This design was run with a modified .lib file in place of the original IHP SG13G2 PDK's. Gate delays, capacitances and power were changed (see the excerpt below), so these are not the results of the original IHP SG13G2. The PDK's .lef, .gds and wire RC files are unchanged.

`src/rtl/multi_pulse_sync_pkg.sv`:
```
// Shared types and limits for the multi-channel pulse synchronizer.
package multi_pulse_sync_pkg;

    typedef enum logic [1:0] {
        EDGE_RISE = 2'd0,
        EDGE_FALL = 2'd1,
        EDGE_BOTH = 2'd2
    } edge_mode_e;

    localparam int MIN_SYNC_STAGES = 2;
    localparam int MAX_SYNC_STAGES = 4;
    localparam int MAX_FILTER      = 255;
    localparam int MAX_CH          = 32;

    // True when a level update from old_lvl to new_lvl counts as an event for mode.
    function automatic logic edge_match(input edge_mode_e mode, input logic old_lvl,
                                        input logic new_lvl);
        logic changed;
        changed = (old_lvl != new_lvl);
        case (mode)
            EDGE_RISE: edge_match = changed && new_lvl;
            EDGE_FALL: edge_match = changed && !new_lvl;
            EDGE_BOTH: edge_match = changed;
            default:   edge_match = 1'b0;
        endcase
    endfunction

endpackage

```
`src/rtl/multi_pulse_sync_sync_chain.sv`:
```
// Plain flop chain bringing one asynchronous bit into the i_clk domain.
module sync_chain #(
    parameter int DEPTH = 2
) (
    input  logic i_clk,
    input  logic i_rst,
    input  logic i_d,
    output logic o_q
);

    logic [DEPTH-1:0] sync_q;
    logic [DEPTH-1:0] sync_d;

    // Shift the input one stage per edge; pure wiring between stages.
    always_comb begin
        sync_d = {sync_q[DEPTH-2:0], i_d};
    end

    // Chain registers, cleared asynchronously.
    always_ff @(posedge i_clk or posedge i_rst) begin
        if (i_rst) sync_q <= '0;
        else       sync_q <= sync_d;
    end

    assign o_q = sync_q[DEPTH-1];

endmodule

```
`src/rtl/multi_pulse_sync.sv`:
```
// Multi-channel async input synchronizer with glitch filter, edge strobes,
// sticky flags and saturating event counters.
module multi_pulse_sync
    import multi_pulse_sync_pkg::*;
#(
    parameter int         NUM_CH        = 4,
    parameter int         SYNC_STAGES   = 2,
    parameter edge_mode_e EDGE_MODE     = EDGE_RISE,
    parameter int         FILTER_CYCLES = 0,
    parameter int         CNT_W         = 8
) (
    input  logic                    i_clk,
    input  logic                    i_rst,
    input  logic [NUM_CH-1:0]       i_async,
    input  logic [NUM_CH-1:0]       i_clr,
    output logic [NUM_CH-1:0]       o_level,
    output logic [NUM_CH-1:0]       o_pulse,
    output logic [NUM_CH-1:0]       o_sticky,
    output logic [NUM_CH*CNT_W-1:0] o_count
);

    if (NUM_CH < 1 || NUM_CH > MAX_CH) begin : g_bad_num_ch
        $error("multi_pulse_sync: NUM_CH out of range 1..32");
    end
    if (SYNC_STAGES < MIN_SYNC_STAGES || SYNC_STAGES > MAX_SYNC_STAGES) begin : g_bad_sync
        $error("multi_pulse_sync: SYNC_STAGES out of range 2..4");
    end
    if (FILTER_CYCLES < 0 || FILTER_CYCLES > MAX_FILTER) begin : g_bad_filter
        $error("multi_pulse_sync: FILTER_CYCLES out of range 0..255");
    end
    if (CNT_W < 1) begin : g_bad_cnt_w
        $error("multi_pulse_sync: CNT_W must be at least 1");
    end

    // Filter count at which a pending change is accepted; 0 accepts immediately.
    localparam logic [7:0]       FILT_MATCH = 8'(FILTER_CYCLES);
    localparam logic [CNT_W-1:0] CNT_MAX    = {CNT_W{1'b1}};

    for (genvar n = 0; n < NUM_CH; n++) begin : g_ch
        logic             sync_out;
        logic             pending;
        logic             accept;
        logic [7:0]       filt_q,   filt_d;
        logic             level_q,  level_d;
        logic             pulse_q,  pulse_d;
        logic             sticky_q, sticky_d;
        logic [CNT_W-1:0] count_q,  count_d;
        logic [CNT_W-1:0] count_base;

        sync_chain #(
            .DEPTH (SYNC_STAGES)
        ) u_sync (
            .i_clk (i_clk),
            .i_rst (i_rst),
            .i_d   (i_async[n]),
            .o_q   (sync_out)
        );

        // Filter: count consecutive pending cycles, accept the new level once the count hits the limit.
        always_comb begin
            pending = (sync_out != level_q);
            accept  = pending && (filt_q == FILT_MATCH);
            filt_d  = 8'd0;
            if (pending && !accept) filt_d = filt_q + 8'd1;
            level_d = accept ? sync_out : level_q;
            pulse_d = accept && edge_match(EDGE_MODE, level_q, sync_out);
        end

        // Event recording: clear takes effect first, then the registered strobe sets/increments.
        always_comb begin
            count_base = i_clr[n] ? '0 : count_q;
            sticky_d   = i_clr[n] ? 1'b0 : sticky_q;
            count_d    = count_base;
            if (pulse_q) begin
                sticky_d = 1'b1;
                if (count_base != CNT_MAX) count_d = count_base + CNT_W'(1);
            end
        end

        // Per-channel state registers, cleared asynchronously.
        always_ff @(posedge i_clk or posedge i_rst) begin
            if (i_rst) begin
                filt_q   <= 8'd0;
                level_q  <= 1'b0;
                pulse_q  <= 1'b0;
                sticky_q <= 1'b0;
                count_q  <= '0;
            end else begin
                filt_q   <= filt_d;
                level_q  <= level_d;
                pulse_q  <= pulse_d;
                sticky_q <= sticky_d;
                count_q  <= count_d;
            end
        end

        assign o_level[n]                  = level_q;
        assign o_pulse[n]                  = pulse_q;
        assign o_sticky[n]                 = sticky_q;
        assign o_count[n*CNT_W +: CNT_W]   = count_q;
    end

endmodule

```
`config.mk`:
```
export PLATFORM = ihp-sg13g2
export DESIGN_NAME = multi_pulse_sync
export DESIGN_NICKNAME = d
export VERILOG_FILES = /design/src/rtl/multi_pulse_sync_pkg.sv /design/src/rtl/multi_pulse_sync_sync_chain.sv /design/src/rtl/multi_pulse_sync.sv
export SDC_FILE = /design/constraint.sdc
export NUM_CORES = 1
export LEC_CHECK = 0
export ABC_AREA = 0
export BUFFER_PORTS_ARGS = -buffer_cell sg13g2_buf_4
export CAP_MARGIN = 20
export CELL_PAD_IN_SITES_DETAIL_PLACEMENT = 1
export CELL_PAD_IN_SITES_GLOBAL_PLACEMENT = 1
export CORE_UTILIZATION = 30
export CTS_BUF_LIST = sg13g2_buf_4 sg13g2_buf_8
export DETAILED_ROUTE_END_ITERATION = 8
export GPL_ROUTABILITY_DRIVEN = 0
export LIB_FILES = /design/modified/sg13g2_stdcell_typ_1p20V_25C.lib
export PLACE_DENSITY = 0.62
export SETUP_SLACK_MARGIN = 0.2
export SYNTH_ARGS = -nofsm -noshare
export SYNTH_HDL_FRONTEND = slang
export SYNTH_SLANG_ARGS = --single-unit
export TNS_END_PERCENT = 100
```
`constraint.sdc`:
```
create_clock -name i_clk -period 2.7 [get_ports i_clk]
set_input_delay 0.54 -clock i_clk [delete_from_list [all_inputs] [get_ports i_clk]]
set_output_delay 0.54 -clock i_clk [all_outputs]
set_load 0.1 [all_outputs]
```
`ihp-sg13g2_excerpts/config.mk`:
```
# Some lines of ihp-sg13g2/config.mk
# A value set with ?= is a default, which the design's own settings replace.
export DONT_USE_CELLS += \
sg13g2_lgcp_1 \
sg13g2_sighold \
sg13g2_slgcp_1 \
sg13g2_dfrbp_2
export CORE_MARGIN ?= 17.5
export PLACE_DENSITY ?= 0.65
export MIN_ROUTING_LAYER    ?= Metal2
export MAX_ROUTING_LAYER    ?= Metal5
```
`ihp-sg13g2_excerpts/tech.lef`:
```
# Some lines of ihp-sg13g2/lef/sg13g2_tech.lef
LAYER Metal2
  TYPE ROUTING ;
  DIRECTION VERTICAL ;
  PITCH 0.48 ;
  WIDTH 0.20 ;
END Metal2
LAYER Metal3
  TYPE ROUTING ;
  DIRECTION HORIZONTAL ;
  PITCH 0.42 ;
  WIDTH 0.20 ;
END Metal3
LAYER Metal4
  TYPE ROUTING ;
  DIRECTION VERTICAL ;
  PITCH 0.48 ;
  WIDTH 0.20 ;
END Metal4
LAYER Metal5
  TYPE ROUTING ;
  DIRECTION HORIZONTAL ;
  PITCH 0.42 ;
  WIDTH 0.20 ;
END Metal5
# Some lines of ihp-sg13g2/lef/sg13g2_stdcell.lef
SITE CoreSite
  CLASS CORE ;
  SIZE 0.48 BY 3.78 ;
END CoreSite
```
`ihp-sg13g2_excerpts/setRC.tcl`:
```
# Some lines of ihp-sg13g2/setRC.tcl
# kohm/um and pF/um, for estimates until the routed wires are extracted.
set_layer_rc -layer Metal2 -resistance 2.53519E-03 -capacitance 1.69121E-04
set_layer_rc -layer Metal3 -resistance 1.54329E-03 -capacitance 1.82832E-04
set_layer_rc -layer Metal4 -resistance 6.31424E-04 -capacitance 1.66454E-04
set_layer_rc -layer Metal5 -resistance 6.84051E-04 -capacitance 8.57431E-05
set_wire_rc -signal -resistance 2.07259E-03 -capacitance 1.73072E-04
set_wire_rc -clock -resistance 2.48603E-03 -capacitance 1.44812E-04
```
`ihp-sg13g2_excerpts/modified/cells.lib`:
```
/* modified .lib (not the original values) */
/* An excerpt, not the whole library; the values are the modified ones that the flow read. Cells:
   for some kinds of gate, the type with the most total area after synthesis of run 1. Some cells of
   the worst setup path after synthesis of run 1 are included. Delay tables are given for some arcs
   of that path, cut to the rows and columns near its slews and loads. Of an arc's conditions, only
   those that set its delay on the path are kept. Further tables are examples, with their first few
   index points only. Other cells, attributes and tables are omitted. */
/* /design/modified/sg13g2_stdcell_typ_1p20V_25C.lib (modified) */
library (sg13g2_stdcell_typ_1p20V_25C) {
  delay_model : table_lookup;
  capacitive_load_unit (1,pf);
  leakage_power_unit : "1pW";
  time_unit : "1ns";
  voltage_unit : "1V";
  nom_voltage : 1.2;
  power_lut_template (POWER_7x7ds1) {
    variable_1 : input_transition_time;
    variable_2 : total_output_net_capacitance;
  }
  lu_table_template (TIMING_DELAY_7x7ds1) {
    variable_1 : input_net_transition;
    variable_2 : total_output_net_capacitance;
  }
  power_lut_template (passive_POWER_7x1ds1) {
    variable_1 : input_transition_time;
  }
  cell (sg13g2_a21oi_1) {
    area : 9.072;
    cell_leakage_power : 104.174;
    pin (Y) {
      direction : "output";
      function : "!((A1*A2)+B1)";
      max_capacitance : 0.3;
      timing () {
        related_pin : "A1";
        timing_sense : negative_unate;
        timing_type : combinational;
        cell_rise (TIMING_DELAY_7x7ds1) {
          index_1 ("0.0186, 0.0966, 0.174");
          index_2 ("0.001, 0.0234");
          values ( \
            "0.0680198, 0.259119", \
            "0.105339, 0.306185", \
            "0.125768, 0.345755" \
          );
        }
      }
      internal_power () {
        related_pin : "B1";
        rise_power (POWER_7x7ds1) {
          index_1 ("0.0186, 0.0966, 0.174");
          index_2 ("0.001, 0.0234");
          values ( \
            "0.00374813, 0.00449596", \
            "0.00364878, 0.00408002", \
            "0.00390616, 0.00395208" \
          );
        }
      }
    }
    pin (A1) {
      direction : "input";
      capacitance : 0.0020796;
    }
    pin (A2) {
      direction : "input";
      capacitance : 0.00210415;
    }
    pin (B1) {
      direction : "input";
      capacitance : 0.00198602;
    }
  }
  cell (sg13g2_and2_1) {
    area : 9.072;
    pin (X) {
      direction : "output";
      function : "(A*B)";
      max_capacitance : 0.3;
      timing () {
        related_pin : "B";
        timing_sense : positive_unate;
        timing_type : combinational;
        cell_fall (TIMING_DELAY_7x7ds1) {
          index_1 ("0.0186, 0.0966, 0.174");
          index_2 ("0.001, 0.0234");
          values ( \
            "0.076806, 0.147456", \
            "0.121707, 0.193771", \
            "0.151078, 0.224826" \
          );
        }
      }
    }
    pin (A) {
      direction : "input";
      capacitance : 0.00244086;
    }
    pin (B) {
      direction : "input";
      capacitance : 0.00243468;
    }
  }
  cell (sg13g2_and3_1) {
    area : 12.7008;
    pin (X) {
      direction : "output";
      function : "(A*B*C)";
      max_capacitance : 0.3;
      timing () {
        related_pin : "A";
        timing_sense : positive_unate;
        timing_type : combinational;
        cell_rise (TIMING_DELAY_7x7ds1) {
          index_1 ("0.3294, 0.6408");
          index_2 ("0.001, 0.0234");
          values ( \
            "0.223068, 0.323029", \
            "0.282546, 0.391847" \
          );
        }
      }
    }
    pin (A) {
      direction : "input";
      capacitance : 0.00243429;
    }
    pin (B) {
      direction : "input";
      capacitance : 0.00241383;
    }
    pin (C) {
      direction : "input";
      capacitance : 0.00242158;
    }
  }
  cell (sg13g2_and3_2) {
    area : 12.7008;
    pin (X) {
      direction : "output";
      function : "(A*B*C)";
      max_capacitance : 0.6;
      timing () {
        related_pin : "B";
        timing_sense : positive_unate;
        timing_type : combinational;
        cell_rise (TIMING_DELAY_7x7ds1) {
          index_1 ("0.0186, 0.0966");
          index_2 ("0.001, 0.0468");
          values ( \
            "0.151367, 0.262555", \
            "0.19198, 0.303664" \
          );
        }
      }
    }
    pin (A) {
      direction : "input";
      capacitance : 0.00245228;
    }
    pin (B) {
      direction : "input";
      capacitance : 0.002423;
    }
    pin (C) {
      direction : "input";
      capacitance : 0.00242673;
    }
  }
  cell (sg13g2_and4_1) {
    area : 14.5152;
    cell_leakage_power : 124.565;
    pin (X) {
      direction : "output";
      function : "(A*B*C*D)";
      max_capacitance : 0.3;
    }
    pin (A) {
      direction : "input";
      capacitance : 0.00227498;
    }
    pin (B) {
      direction : "input";
      capacitance : 0.00239596;
    }
    pin (C) {
      direction : "input";
      capacitance : 0.00239154;
    }
    pin (D) {
      direction : "input";
      capacitance : 0.00239918;
    }
  }
  cell (sg13g2_buf_1) {
    area : 7.2576;
    cell_leakage_power : 48.5395;
    pin (X) {
      direction : "output";
      function : "A";
      max_capacitance : 0.3;
    }
    pin (A) {
      direction : "input";
      capacitance : 0.00185598;
    }
  }
  cell (sg13g2_buf_8) {
    area : 23.5872;
    pin (X) {
      direction : "output";
      function : "A";
      max_capacitance : 2.4;
      timing () {
        related_pin : "A";
        timing_sense : positive_unate;
        timing_type : combinational;
        cell_rise (TIMING_DELAY_7x7ds1) {
          index_1 ("0.0186, 0.0966");
          index_2 ("0.001, 0.1872, 0.312");
          values ( \
            "0.0592226, 0.136434, 0.182933", \
            "0.0992992, 0.177757, 0.224098" \
          );
        }
      }
    }
    pin (A) {
      direction : "input";
      capacitance : 0.00702394;
    }
  }
  cell (sg13g2_dfrbpq_1) {
    area : 48.9888;
    cell_leakage_power : 311.415;
    pin (Q) {
      direction : "output";
      function : "IQ";
      max_capacitance : 0.3;
      timing () {
        related_pin : "CLK";
        timing_sense : non_unate;
        timing_type : rising_edge;
        cell_rise (TIMING_DELAY_7x7ds1) {
          index_1 ("0.0186, 0.0966");
          index_2 ("0.108, 0.18");
          values ( \
            "0.584044, 0.83899", \
            "0.632662, 0.887771" \
          );
        }
      }
    }
    pin (CLK) {
      direction : "input";
      capacitance : 0.00221574;
      internal_power () {
        rise_power (passive_POWER_7x1ds1) {
          index_1 ("0.0186, 0.0966");
          values ( \
            "0.0180063, 0.0173766" \
          );
        }
      }
    }
    pin (D) {
      direction : "input";
      capacitance : 0.0011357;
    }
    pin (RESET_B) {
      direction : "input";
      capacitance : 0.00406933;
    }
    ff (IQ,IQN) {
      clear : "RESET_B'";
      clocked_on : "CLK";
      next_state : "D";
    }
  }
  cell (sg13g2_inv_1) {
    area : 5.4432;
    cell_leakage_power : 59.853;
    pin (Y) {
      direction : "output";
      function : "!(A)";
      max_capacitance : 0.3;
      timing () {
        related_pin : "A";
        timing_sense : negative_unate;
        timing_type : combinational;
        cell_rise (TIMING_DELAY_7x7ds1) {
          index_1 ("0.0186, 0.0966");
          index_2 ("0.001, 0.0234, 0.039");
          values ( \
            "0.0246776, 0.101876, 0.153764", \
            "0.0478001, 0.152855, 0.20681" \
          );
        }
      }
    }
    pin (A) {
      direction : "input";
      capacitance : 0.00229396;
    }
  }
  cell (sg13g2_mux2_1) {
    area : 18.144;
    cell_leakage_power : 147.803;
    pin (X) {
      direction : "output";
      function : "(!S*A0)+(S*A1)";
      max_capacitance : 0.3;
      timing () {
        related_pin : "S";
        timing_sense : negative_unate;
        timing_type : combinational;
        when : "(A0 * !A1)";
        cell_fall (TIMING_DELAY_7x7ds1) {
          index_1 ("0.0186, 0.0966, 0.174");
          index_2 ("0.001, 0.0234, 0.039");
          values ( \
            "0.156626, 0.231293, 0.272116", \
            "0.194351, 0.268937, 0.309898", \
            "0.218391, 0.292843, 0.333973" \
          );
        }
      }
    }
    pin (A0) {
      direction : "input";
      capacitance : 0.00216883;
    }
    pin (A1) {
      direction : "input";
      capacitance : 0.00225;
    }
    pin (S) {
      direction : "input";
      capacitance : 0.00393924;
    }
  }
  cell (sg13g2_nand2_1) {
    area : 7.2576;
    cell_leakage_power : 42.2477;
    pin (Y) {
      direction : "output";
      function : "!(A*B)";
      max_capacitance : 0.3;
      timing () {
        related_pin : "A";
        timing_sense : negative_unate;
        timing_type : combinational;
        cell_rise (TIMING_DELAY_7x7ds1) {
          index_1 ("0.0186, 0.0966, 0.174");
          index_2 ("0.001, 0.0234");
          values ( \
            "0.0265801, 0.101627", \
            "0.0511356, 0.15153", \
            "0.0633898, 0.19107" \
          );
        }
      }
    }
    pin (A) {
      direction : "input";
      capacitance : 0.00225103;
    }
    pin (B) {
      direction : "input";
      capacitance : 0.00232293;
    }
  }
  cell (sg13g2_nor2_1) {
    area : 7.2576;
    cell_leakage_power : 78.7773;
    pin (Y) {
      direction : "output";
      function : "!(A+B)";
      max_capacitance : 0.3;
      timing () {
        related_pin : "A";
        timing_sense : negative_unate;
        timing_type : combinational;
        cell_rise (TIMING_DELAY_7x7ds1) {
          index_1 ("0.0186, 0.0966, 0.174");
          index_2 ("0.001, 0.0234, 0.039");
          values ( \
            "0.0503375, 0.2075, 0.315235", \
            "0.0787327, 0.244848, 0.352945", \
            "0.0941616, 0.277435, 0.386911" \
          );
        }
      }
    }
    pin (A) {
      direction : "input";
      capacitance : 0.00228051;
    }
    pin (B) {
      direction : "input";
      capacitance : 0.00218929;
    }
  }
  cell (sg13g2_o21ai_1) {
    area : 9.072;
    cell_leakage_power : 110.177;
    pin (Y) {
      direction : "output";
      function : "!((A1+A2)*B1)";
      max_capacitance : 0.3;
      timing () {
        related_pin : "A1";
        timing_sense : negative_unate;
        timing_type : combinational;
        cell_rise (TIMING_DELAY_7x7ds1) {
          index_1 ("0.0186, 0.0966");
          index_2 ("0.001, 0.0234");
          values ( \
            "0.0728572, 0.243753", \
            "0.10393, 0.279075" \
          );
        }
      }
    }
    pin (A1) {
      direction : "input";
      capacitance : 0.00293325;
    }
    pin (A2) {
      direction : "input";
      capacitance : 0.00290632;
    }
    pin (B1) {
      direction : "input";
      capacitance : 0.00279238;
    }
  }
  cell (sg13g2_or3_1) {
    area : 12.7008;
    cell_leakage_power : 54.8653;
    pin (X) {
      direction : "output";
      function : "(A+B+C)";
      max_capacitance : 0.3;
      timing () {
        related_pin : "A";
        timing_sense : positive_unate;
        timing_type : combinational;
        cell_rise (TIMING_DELAY_7x7ds1) {
          index_1 ("0.0186, 0.0966, 0.174");
          index_2 ("0.001, 0.0234, 0.039");
          values ( \
            "0.0619741, 0.126909, 0.168871", \
            "0.101224, 0.166538, 0.208461", \
            "0.127909, 0.194271, 0.236158" \
          );
        }
      }
    }
    pin (A) {
      direction : "input";
      capacitance : 0.00199756;
    }
    pin (B) {
      direction : "input";
      capacitance : 0.00194628;
    }
    pin (C) {
      direction : "input";
      capacitance : 0.00185037;
    }
  }
  cell (sg13g2_xnor2_1) {
    area : 14.5152;
    cell_leakage_power : 159.709;
    pin (Y) {
      direction : "output";
      function : "!(A^B)";
      max_capacitance : 0.3;
      timing () {
        related_pin : "A";
        timing_sense : non_unate;
        timing_type : combinational;
        cell_rise (TIMING_DELAY_7x7ds1) {
          index_1 ("0.0186, 0.0966, 0.174");
          index_2 ("0.001, 0.0234");
          values ( \
            "0.0636434, 0.218106", \
            "0.0958672, 0.255742", \
            "0.115885, 0.288249" \
          );
        }
      }
      internal_power () {
        related_pin : "B";
        rise_power (POWER_7x7ds1) {
          index_1 ("0.0186, 0.0966");
          index_2 ("0.001, 0.0234");
          values ( \
            "0.012807, 0.0127538", \
            "0.0122641, 0.0125179" \
          );
        }
      }
    }
    pin (A) {
      direction : "input";
      capacitance : 0.00539692;
    }
    pin (B) {
      direction : "input";
      capacitance : 0.00488478;
    }
  }
}
```
The following results are with the modified .lib, not the original.
Word level (Yosys, flattened, before mapping)
Cells that the tools add are included.

word-level totals
  input bits = 10
  output and inout port bits = 44
  flip-flop bits (word level) = 84
  logic and storage cells = 96

cells by class
  eq/ne operators = 12
  $add $sub $neg = 8
  reductions and logical operators = 28
  multiplexer cells = 24

operator list
  operator             count
  $mux 8               16
  $add 8x1->8 const B  8
  $logic_not 8->1      4
  $ne 8x8->1 const B   4
  $logic_and 1x1->1    16
  $mux 1               8
  $ne 1x1->1           8
  $reduce_bool 2->1    4
  $logic_not 1->1      4

Depth between registers and ports, before layout
Gate-level depths: netlist of run 1.

  depth after elaboration = 5
  gate-level depth with buffers = 5
  depth with buffers taken out = 4

Modules after synthesis
Synthesis of run 1 repeated with hierarchy kept, for this count alone.

second synthesis, totals
  cells, all modules = 391
  area total of the unflattened synthesis = 7132.3 sq um

by module, submodules not included
  module            cells each  instances  area an instance (sq um)
  multi_pulse_sync  379         1          6696.9
  sync_chain        3           4          108.9

Least setup slack after synthesis of run 1
Ideal clock, no wire load.

  kind = reg-to-reg
  start = register g_ch[2].count_q[0]
  end = register g_ch[2].count_q[5]
  setup time = 151 ps
  slack = 1098 ps
  data required time = 2549 ps
  arrival time = 1451 ps
  cell stages (with the launch flop) = 6
  cells stage by stage = dfrbpq_1 -> and3_1 -> buf_8 -> and3_2 -> mux2_1 -> and2_1

between the ends
  word-level cells in the longest chain between the ends = 4

ends and longest elaborated chain
  element                                    RTL line                source
  from (decl)                                multi_pulse_sync.sv:47  logic [CNT_W-1:0] count_q, count_d;
  from (signal assigned)                     multi_pulse_sync.sv:93  count_q <= count_d;
  $mux 8 *                                   multi_pulse_sync.sv:71  count_base = i_clr[n] ? '0 : count_q;
  $add 8x1->8 or $ne 8x8->1 (tied branches)  multi_pulse_sync.sv:76  if (count_base != CNT_MAX) count_d = count_base + CNT_W'(1);
  $mux 8 *                                   multi_pulse_sync.sv:76
  $mux 8 *                                   multi_pulse_sync.sv:74  if (pulse_q) begin
  net g_ch[2].count_d[5]                     multi_pulse_sync.sv:47

The timed path passes the listed nets; every way through them passes the cells marked *.
A chain may end at the register's enable or synchronous reset.

Use of the excerpt's cells after synthesis of run 1
cells by type
  library cell                   count  area of all instances (sq um)
  dfrbpq_1                       84     4115.1
  xnor2_1                        20     290.3
  a21oi_1                        29     263.1
  nor2_1                         30     217.7
  nand2_1                        28     203.2
  and4_1                         10     145.2
  and2_1                         15     136.1
  buf_1                          14     101.6
  mux2_1                         5      90.7
  inv_1                          16     87.1
  o21ai_1                        9      81.6
  and3_1                         3      38.1
  and3_2                         2      25.4
  buf_8                          1      23.6
  or3_1                          1      12.7
  types not in the excerpt (12)  93     1037.8
  all cells                      360    6869.3

Slew, load and delay along the worst setup path after synthesis of run 1
Ideal clock, no wire load.

launch
  kind = reg-to-reg
  launch clock arrival = 0.0000 ns

arcs
  library cell  pins      edges         slew at the input (ns)  output load (pF)  cell delay (ns)
  dfrbpq_1      CLK -> Q  rise -> rise  0.0000                  0.1090            0.5762
  and3_1        A -> X    rise -> rise  0.5715                  0.0071            0.2987
  buf_8         A -> X    rise -> rise  0.0787                  0.0182            0.0973
  and3_2        B -> X    rise -> rise  0.0270                  0.0127            0.1841
  mux2_1        S -> X    rise -> fall  0.0882                  0.0024            0.1949
  and2_1        B -> X    fall -> fall  0.0573                  0.0011            0.0995

at the end point
  arrival time = 1.4507 ns
  data required time = 2.5488 ns
  slack = 1.0981 ns

The following results are with the modified .lib, not the original.
==> summary.txt, run 1 <==
Yosys
  – Post-synthesis register bit count: 84
  – Synth unique cells: 27
  – Mapped Area: 0.00687 mm2
  – Syn Nets: 370
  – YS warnings: 1
  – Mapped Cells: 360
  – Register area share after synthesis: 59.9%
  – Syn avg cell area: 19.1 um2

Power and ir drop
  – Clock power share: 25.3%
  – NetSw: 405 uW
  – Switching share of power: 10.2%
  – Leakage: 610 nW
  – Pwr/cell area: 489 mW/mm2
  – Combinational share of power: 4.2%
  – Maximum VDD drop: 0.00326 V
  – Power share of the sequential group: 70.5%
  – Internal power: 3.56 mW

CTS
  – Clock Sinks: 84
  – Post-CTS Repair Setup Buffers: 0
  – Clk slew on worst S/H paths: 30 ps
  – H-tree depth: 4
  – Clock root buffer: buf_8
  – Worst-Skew Late Latency: 230 ps
  – CTS max path bufs: 2
  – CTS resizes: 0
  – CTS Buf Count: 17
  – Hold buffers post-CTS: 0
  – CTS tree: done

STA
  – Setup TNS: 0 ps
  – Max-fanout violation count: 1
  – RSZ-0062 raised after global routing: false
  – Worst Skew: 3.11 ps
  – Peak Freq: 0.726 GHz
  – Final hold viol count: 0
  – Slew Limit Fails: 0
  – Slew @ Worst Pin: 307 ps
  – Post-route setup slack: 1320 ps
  – Endpoints failing setup: 0
  – Rel. slew slack: 87.8%
  – Hold WS: 249 ps
  – Crit path time final: 1380 ps
  – Tcrit/Tclk final: 51.0%

Placement
  – Placed insts: 414
  – DP HPWL: 8980 um
  – I/O Buffers: 53
  – Pre-CTS WS: 1030 ps

Final layout
  – Most frequent cells in the layout: dfrbpq_1 (84), buf_4 (53), nor2_1 (30)
  – Ant diodes: 0
  – Multi-input gate area: 0.00254 mm2
  – Fillers: 1504
  – Area growth syn-to-layout: 17.9%
  – Share of layout cells above drive strength 1: 18.1%
  – Register area: 0.00412 mm2
  – Finished Layout Cells: 443
  – Commonest non-fill, non-tap cell in the layout: dfrbpq_1
  – Post-layout nets: 443

Drt
  – DR DRC count: 0
  – Routed WL: 11700 um
  – Initial DRC count: 137
  – Final ANT Viol Nets: 0
  – Vias: 2682
  – WL/cell: 26.5 um
  – Vias/cell: 6.05
  – DR pass1 iterations: 4

Global route
  – Largest net degree at the start of global routing: 17
  – GRT Util Overall: 4.83%
  – Initial antenna violation count: 0
  – Total congestion overflow: 0
  – Vias in the first global route: 2890
  – First-pass GRT wire length: 19100 um

Floorplanning
  – Core area: 0.0222 mm2
  – Die Span X: 186 um
  – Die H: 186 um
  – N_taps: 0
  – Initial Utilization: 30.9%
  – I/O pin total: 54
  – Cell row count: 39
  – Die footprint: 0.0347 mm2

Critical path
  – Kind of critical path: primary input to asynchronous set/reset pin
  – Worst Setup End Kind: asynchronous set/reset pin
  – FF-to-FF path depth: 4
  – Worst path arrival time: 1390 ps
  – Crit path launch type: primary input
  – Worst endpoint required time: 2710 ps
  – CP max FO: 8

Status
  – Failing checks: max-fanout violations
  – Status: finished, violations left

Min path
  – Hold Path Class: flip-flop to flip-flop
  – Hold Path Depth: 0

Flow run
  – Max-cap violation count: 0
logic make-up after synthesis:
| group | share of synthesized area (%) |
|---|---|
| and+or+nand+nor | 21.9 |
| DFF | 59.9 |
| AOI/OAI and AO/OA | 5.76 |
| xor gates and xnor gates | 8.03 |
| buffers and inverters | 3.09 |
| muxes | 1.32 |
state kept, by name (all words and copies together), names as in the netlist:
register	cells
g_ch.level_q	4
g_ch.pulse_q	4
g_ch.u_sync.sync_q	8
g_ch.count_q	32
g_ch.filt_q	32
g_ch.sticky_q	4
per-layer routing:
metal	track usage [%]	up-vias	wire length, um
Metal1	-	1449	-
Metal2	13.0	1233	6800
Metal3	6.99	0	4920
Metal4	0	0	0
Metal5	0	-	0
power groups by stage:
| stage | clock [mW] | combinational (mW) | sequential [mW] |
|---|---|---|---|
| floorplan | 0 | 0.0817 | 2.85 |
| detailed placement | 0 | 0.170 | 2.82 |
| global placement | 0 | 0.169 | 2.82 |
| finish | 1.00 | 0.168 | 2.79 |
| global route | 1.08 | 0.177 | 2.79 |
| CTS | 1.02 | 0.171 | 2.79 |
area by class of cell:
type | instances | area share (%)
inverters | 16 | 1.08
clock buffers | 17 | 4.95
multi-input cells | 245 | 31.4
clock inverters | 12 | 0.807
flip-flops and latches | 84 | 50.8
repair buffers | 69 | 11.0
cell usage after synthesis (all sizes together):
library cell  number  area, um2
nand2b             3       27.2
xnor2             20        290
nand2             28        203
dfrbpq            84       4120
nor3              21        212
buf               15        125
nor2              30        218
xor2              18        261
mux2               5       90.7
and2              16        147
and3               5       63.5
nor2b              9       81.6
or3                1       12.7
nand3             17        154
inv               16       87.1
or2                1       10.9
o21ai              9       81.6
and4              10        145
nor4              11        142
a21o               4       50.8
a21oi             29        263
nand4              8       87.1
stage by stage:
step | area [um2] | power, mW | util, %
global placement | 7630 | 2.99 | 34.3
global route | 8100 | 4.05 | 36.4
finish | 8100 | 3.96 | 36.4
floorplan | 6870 | 2.93 | -
detailed placement | 7630 | 2.99 | 34.3
CTS | 8100 | 3.98 | 36.4
critical path: stages:
cell and delay, ps:
buf_4 60, inv_1 160, buf_1 220, buf_2 190, buf_1 220
final timing paths:
path	from	endpoint	slack (ps)
worst min-delay path	g_ch[0].u_sync.sync_q[0]	g_ch[0].u_sync.sync_q[1]	250
min in group asynchronous	i_rst	g_ch[2].filt_q[4]	730
max in group i_clk	g_ch[1].pulse_q	o_pulse[1]	1340
worst min register to register	g_ch[0].u_sync.sync_q[0]	g_ch[0].u_sync.sync_q[1]	250
worst max register to register	g_ch[2].pulse_q	g_ch[2].count_q[5]	1420
worst max-delay path	i_rst	g_ch[0].count_q[3]	1320
(Power assumes the default switching activity.)
==> run 2: changes to the inputs <==
--- a/config.mk
+++ b/config.mk
@@ -5,7 +5,7 @@
 export SDC_FILE = /design/constraint.sdc
 export NUM_CORES = 1
 export LEC_CHECK = 0
-export ABC_AREA = 0
+export ABC_AREA = 1
 export BUFFER_PORTS_ARGS = -buffer_cell sg13g2_buf_4
 export CAP_MARGIN = 20
 export CELL_PAD_IN_SITES_DETAIL_PLACEMENT = 1
@@ -15,7 +15,7 @@
 export DETAILED_ROUTE_END_ITERATION = 8
 export GPL_ROUTABILITY_DRIVEN = 0
 export LIB_FILES = /design/modified/sg13g2_stdcell_typ_1p20V_25C.lib
-export PLACE_DENSITY = 0.62
+export PLACE_DENSITY = 0.63
 export SETUP_SLACK_MARGIN = 0.2
 export SYNTH_ARGS = -nofsm -noshare
 export SYNTH_HDL_FRONTEND = slang
==> constraint.sdc (replaced) <==
create_clock -name i_clk -period 1.4 [get_ports i_clk]
set_input_delay 0.28 -clock i_clk [delete_from_list [all_inputs] [get_ports i_clk]]
set_output_delay 0.28 -clock i_clk [all_outputs]
set_load 0.1 [all_outputs]
The following results are with the modified .lib, not the original.
==> run 2 against run 1 <==
  * The flow still finishes with violations (max-fanout violations)
  * Global-route usage grew 0.11 points
  * Highest routed layer is now Metal4
  * Clock power grew 96%
  * Final area up 4.4%
  * Sequential share of layout area decreased by 1.5 points
  * Utilization increased by 1.6 points
  * Total power is 94% higher
  * Setup slack lost 1100 ps
  * Critical path depth grew 1
==> summary.txt, run 2 <==
Status
  – Status: finished, violations left
  – Failing checks: max-fanout violations

Global route
  – Vias in the first global route: 3250
  – Largest net degree at the start of global routing: 17
  – GRT Util Overall: 4.94%
  – Total congestion overflow: 0
  – Initial antenna violation count: 0
  – First-pass GRT wire length: 19700 um

Final layout
  – Post-layout nets: 528
  – Most frequent cells in the layout: nand2_1 (59), inv_1 (59), nor2_1 (58)
  – Biggest regs: g_ch.count_q (32), g_ch.filt_q (32), g_ch.u_sync.sync_q (8)
  – Area growth syn-to-layout: 23.5%
  – Share of layout cells above drive strength 1: 25.8%
  – Finished Cell Area: 0.00846 mm2
  – Ant diodes: 0

Power and ir drop
  – Pwr/cell area: 910 mW/mm2
  – Maximum VDD drop: 0.00779 V
  – Leakage: 585 nW

Flow run
  – Max-cap violation count: 0

Yosys
  – Post-synth top area share: 60.1%
  – Post-synthesis register bit count: 84
  – Syn Nets: 425
  – Most frequently used flop master after synthesis: dfrbpq_1
  – Mapped Area: 0.00685 mm2
  – Largest area contributor in the netlist: dfrbpq_1
  – Mapped Cells: 415
  – Register area share after synthesis: 60.1%
  – Top cells by area, synth: dfrbpq_1 (60%), nor2_1 (6.6%), nand2_1 (6.5%), inv_1 (3.9%), nor3_1 (3.4%)
  – YS warnings: 1
  – Synth unique cells: 25
  – Syn avg cell area: 16.5 um2
  – Synth top cells by count: dfrbpq_1 (84), nor2_1 (62), nand2_1 (61), inv_1 (49), nor3_1 (26)
  – Most frequent cell after synthesis: dfrbpq_1

Placement
  – I/O Buffers: 53
  – DP HPWL: 9310 um
  – Post-DP Area: 0.00777 mm2

CTS
  – Clock Sinks: 84
  – Clock root buffer: buf_8
  – Clk slew on worst S/H paths: 30 ps
  – Worst-Skew Late Latency: 230 ps
  – H-tree depth: 4
  – CTS tree: done
  – CTS Buf Count: 17
  – CTS max path bufs: 2
  – Hold buffers post-CTS: 0

Drt
  – Initial DRC count: 135
  – DR DRC count: 0
  – WL Metal2: 6650 um
  – Metal3 WL: 5680 um
  – Metal4 WL: 64 um
  – Vias/cell: 5.56
  – WL/cell: 23.3 um
  – Final ANT Viol Nets: 0
  – Vias: 2955
  – Routed WL: 12400 um
  – DR top layer: Metal4
  – DR pass1 iterations: 4

STA
  – Endpoints failing setup: 0
  – Rel. slew slack: 91.0%
  – Setup TNS: 0 ps
  – Max-fanout violation count: 1
  – Tcrit/Tclk final: 84.9%
  – Slew Limit Fails: 0
  – Final hold viol count: 0
  – RSZ-0062 raised after global routing: true
  – Peak Freq: 0.842 GHz
  – Worst Skew: 5.80 ps
  – Crit path time final: 1190 ps
  – Slew @ Worst Pin: 225 ps

Min path
  – Hold Path Depth: 1
  – Min-Delay Startpoint: i_async[2]
  – Hold Path Class: primary input to flip-flop
  – Hold path endpoint: g_ch[2].u_sync.sync_q[0]

Floorplanning
  – Die footprint: 0.0346 mm2
  – Cell row count: 39
  – Die H: 186 um
  – Die Span X: 186 um
  – I/O pin total: 54
  – Core area: 0.0222 mm2
  – N_taps: 0
  – Initial Utilization: 30.8%

Critical path
  – FF-to-FF setup slack: 210 ps
  – Worst Setup End Kind: flip-flop
  – FF-to-FF path depth: 6
  – Worst endpoint required time: 1470 ps
  – Reg2reg end: g_ch[2].count_q[5]
  – CP max FO: 5
  – Reg2reg start: g_ch[2].pulse_q
  – Worst path arrival time: 1260 ps
  – Kind of critical path: flip-flop to flip-flop
  – Crit path launch type: flip-flop
-- run 2: changes by cell type in the layout (fill, tap and decap cells not counted), sizes merged, moves of 15 or more --
cell / delta
and2: -16
nor2: +34
a21oi: -15
inv: +40
xnor2: -18
nand2: +37
buf: +28
-- run 2: metrics by stage --
step	cells	total power, mW	setup WS, ps	hold WS (ps)	util [%]
floorplan	415	5.65	116	235	-
global placement	479	5.77	155	237	35.0
detailed placement	479	5.78	86.3	240	35.0
CTS	511	7.74	209	127	37.2
global route	531	7.86	114	116	38.1
finish	531	7.69	212	147	38.1
-- run 2: how the worst max path moves through the flow --
stage	depth (start not counted)	slack, ps	startpoint	end
finish	6	210	g_ch[2].pulse_q	g_ch[2].count_q[5]
floorplan	6	120	g_ch[0].count_q[0]	g_ch[0].count_q[4]
CTS	6	210	g_ch[3].filt_q[1]	g_ch[3].filt_q[7]
global route	6	110	g_ch[2].filt_q[1]	g_ch[2].filt_q[7]
detailed placement	7	90	i_clr[3]	g_ch[3].count_q[2]
global placement	7	160	i_clr[2]	g_ch[2].count_q[6]
-- run 2: per-layer routing --
layer,GRT usage (%),vias up
Metal1,-,1616
Metal2,11.5,1328
Metal3,8.55,11
Metal4,0,0
Metal5,0,-
-- run 2: logic make-up (layout without fill, tap and decap cells) --
kind of cell    after synthesis  after routing  share of synthesized area [%]
compound gates               43             43                           5.96
xor+xnor                      8              8                           1.70
buf+inv                      66            182                           5.91
flops                        84             84                           60.1
simple gates                214            214                           26.4
-- run 2: layout make-up --
| cell class | count | area, um2 |
|---|---|---|
| fillers | 1557 | 13800 |
| flip-flops and latches | 84 | 4170 |
| multi-input cells | 265 | 2380 |
| repair buffers | 97 | 1100 |
| clock buffers | 17 | 401 |
| inverters | 53 | 323 |
| clock inverters | 15 | 81.6 |
-- run 2: critical path, cell delays in order (launching register included) --
cell      delay, ps
dfrbpq_2        250
nand3_1         150
nor3_2          250
buf_2           160
nand2_2          60
xor2_1          110
nand2_1          50
-- run 2: timing repair --
item | in CTS | in global routing
cloned | 0 | 0
resized for setup | 1 | 17
pin swaps | 0 | 14
setup buffers | 0 | 20
endpoints found under the setup margin | 1 | 46
-- run 2: power breakdown --
group	switching [mW]	internal [mW]	total (mW)
clock	0.575	1.39	1.96
combinational	0.204	0.132	0.335
sequential	0.0235	5.37	5.40
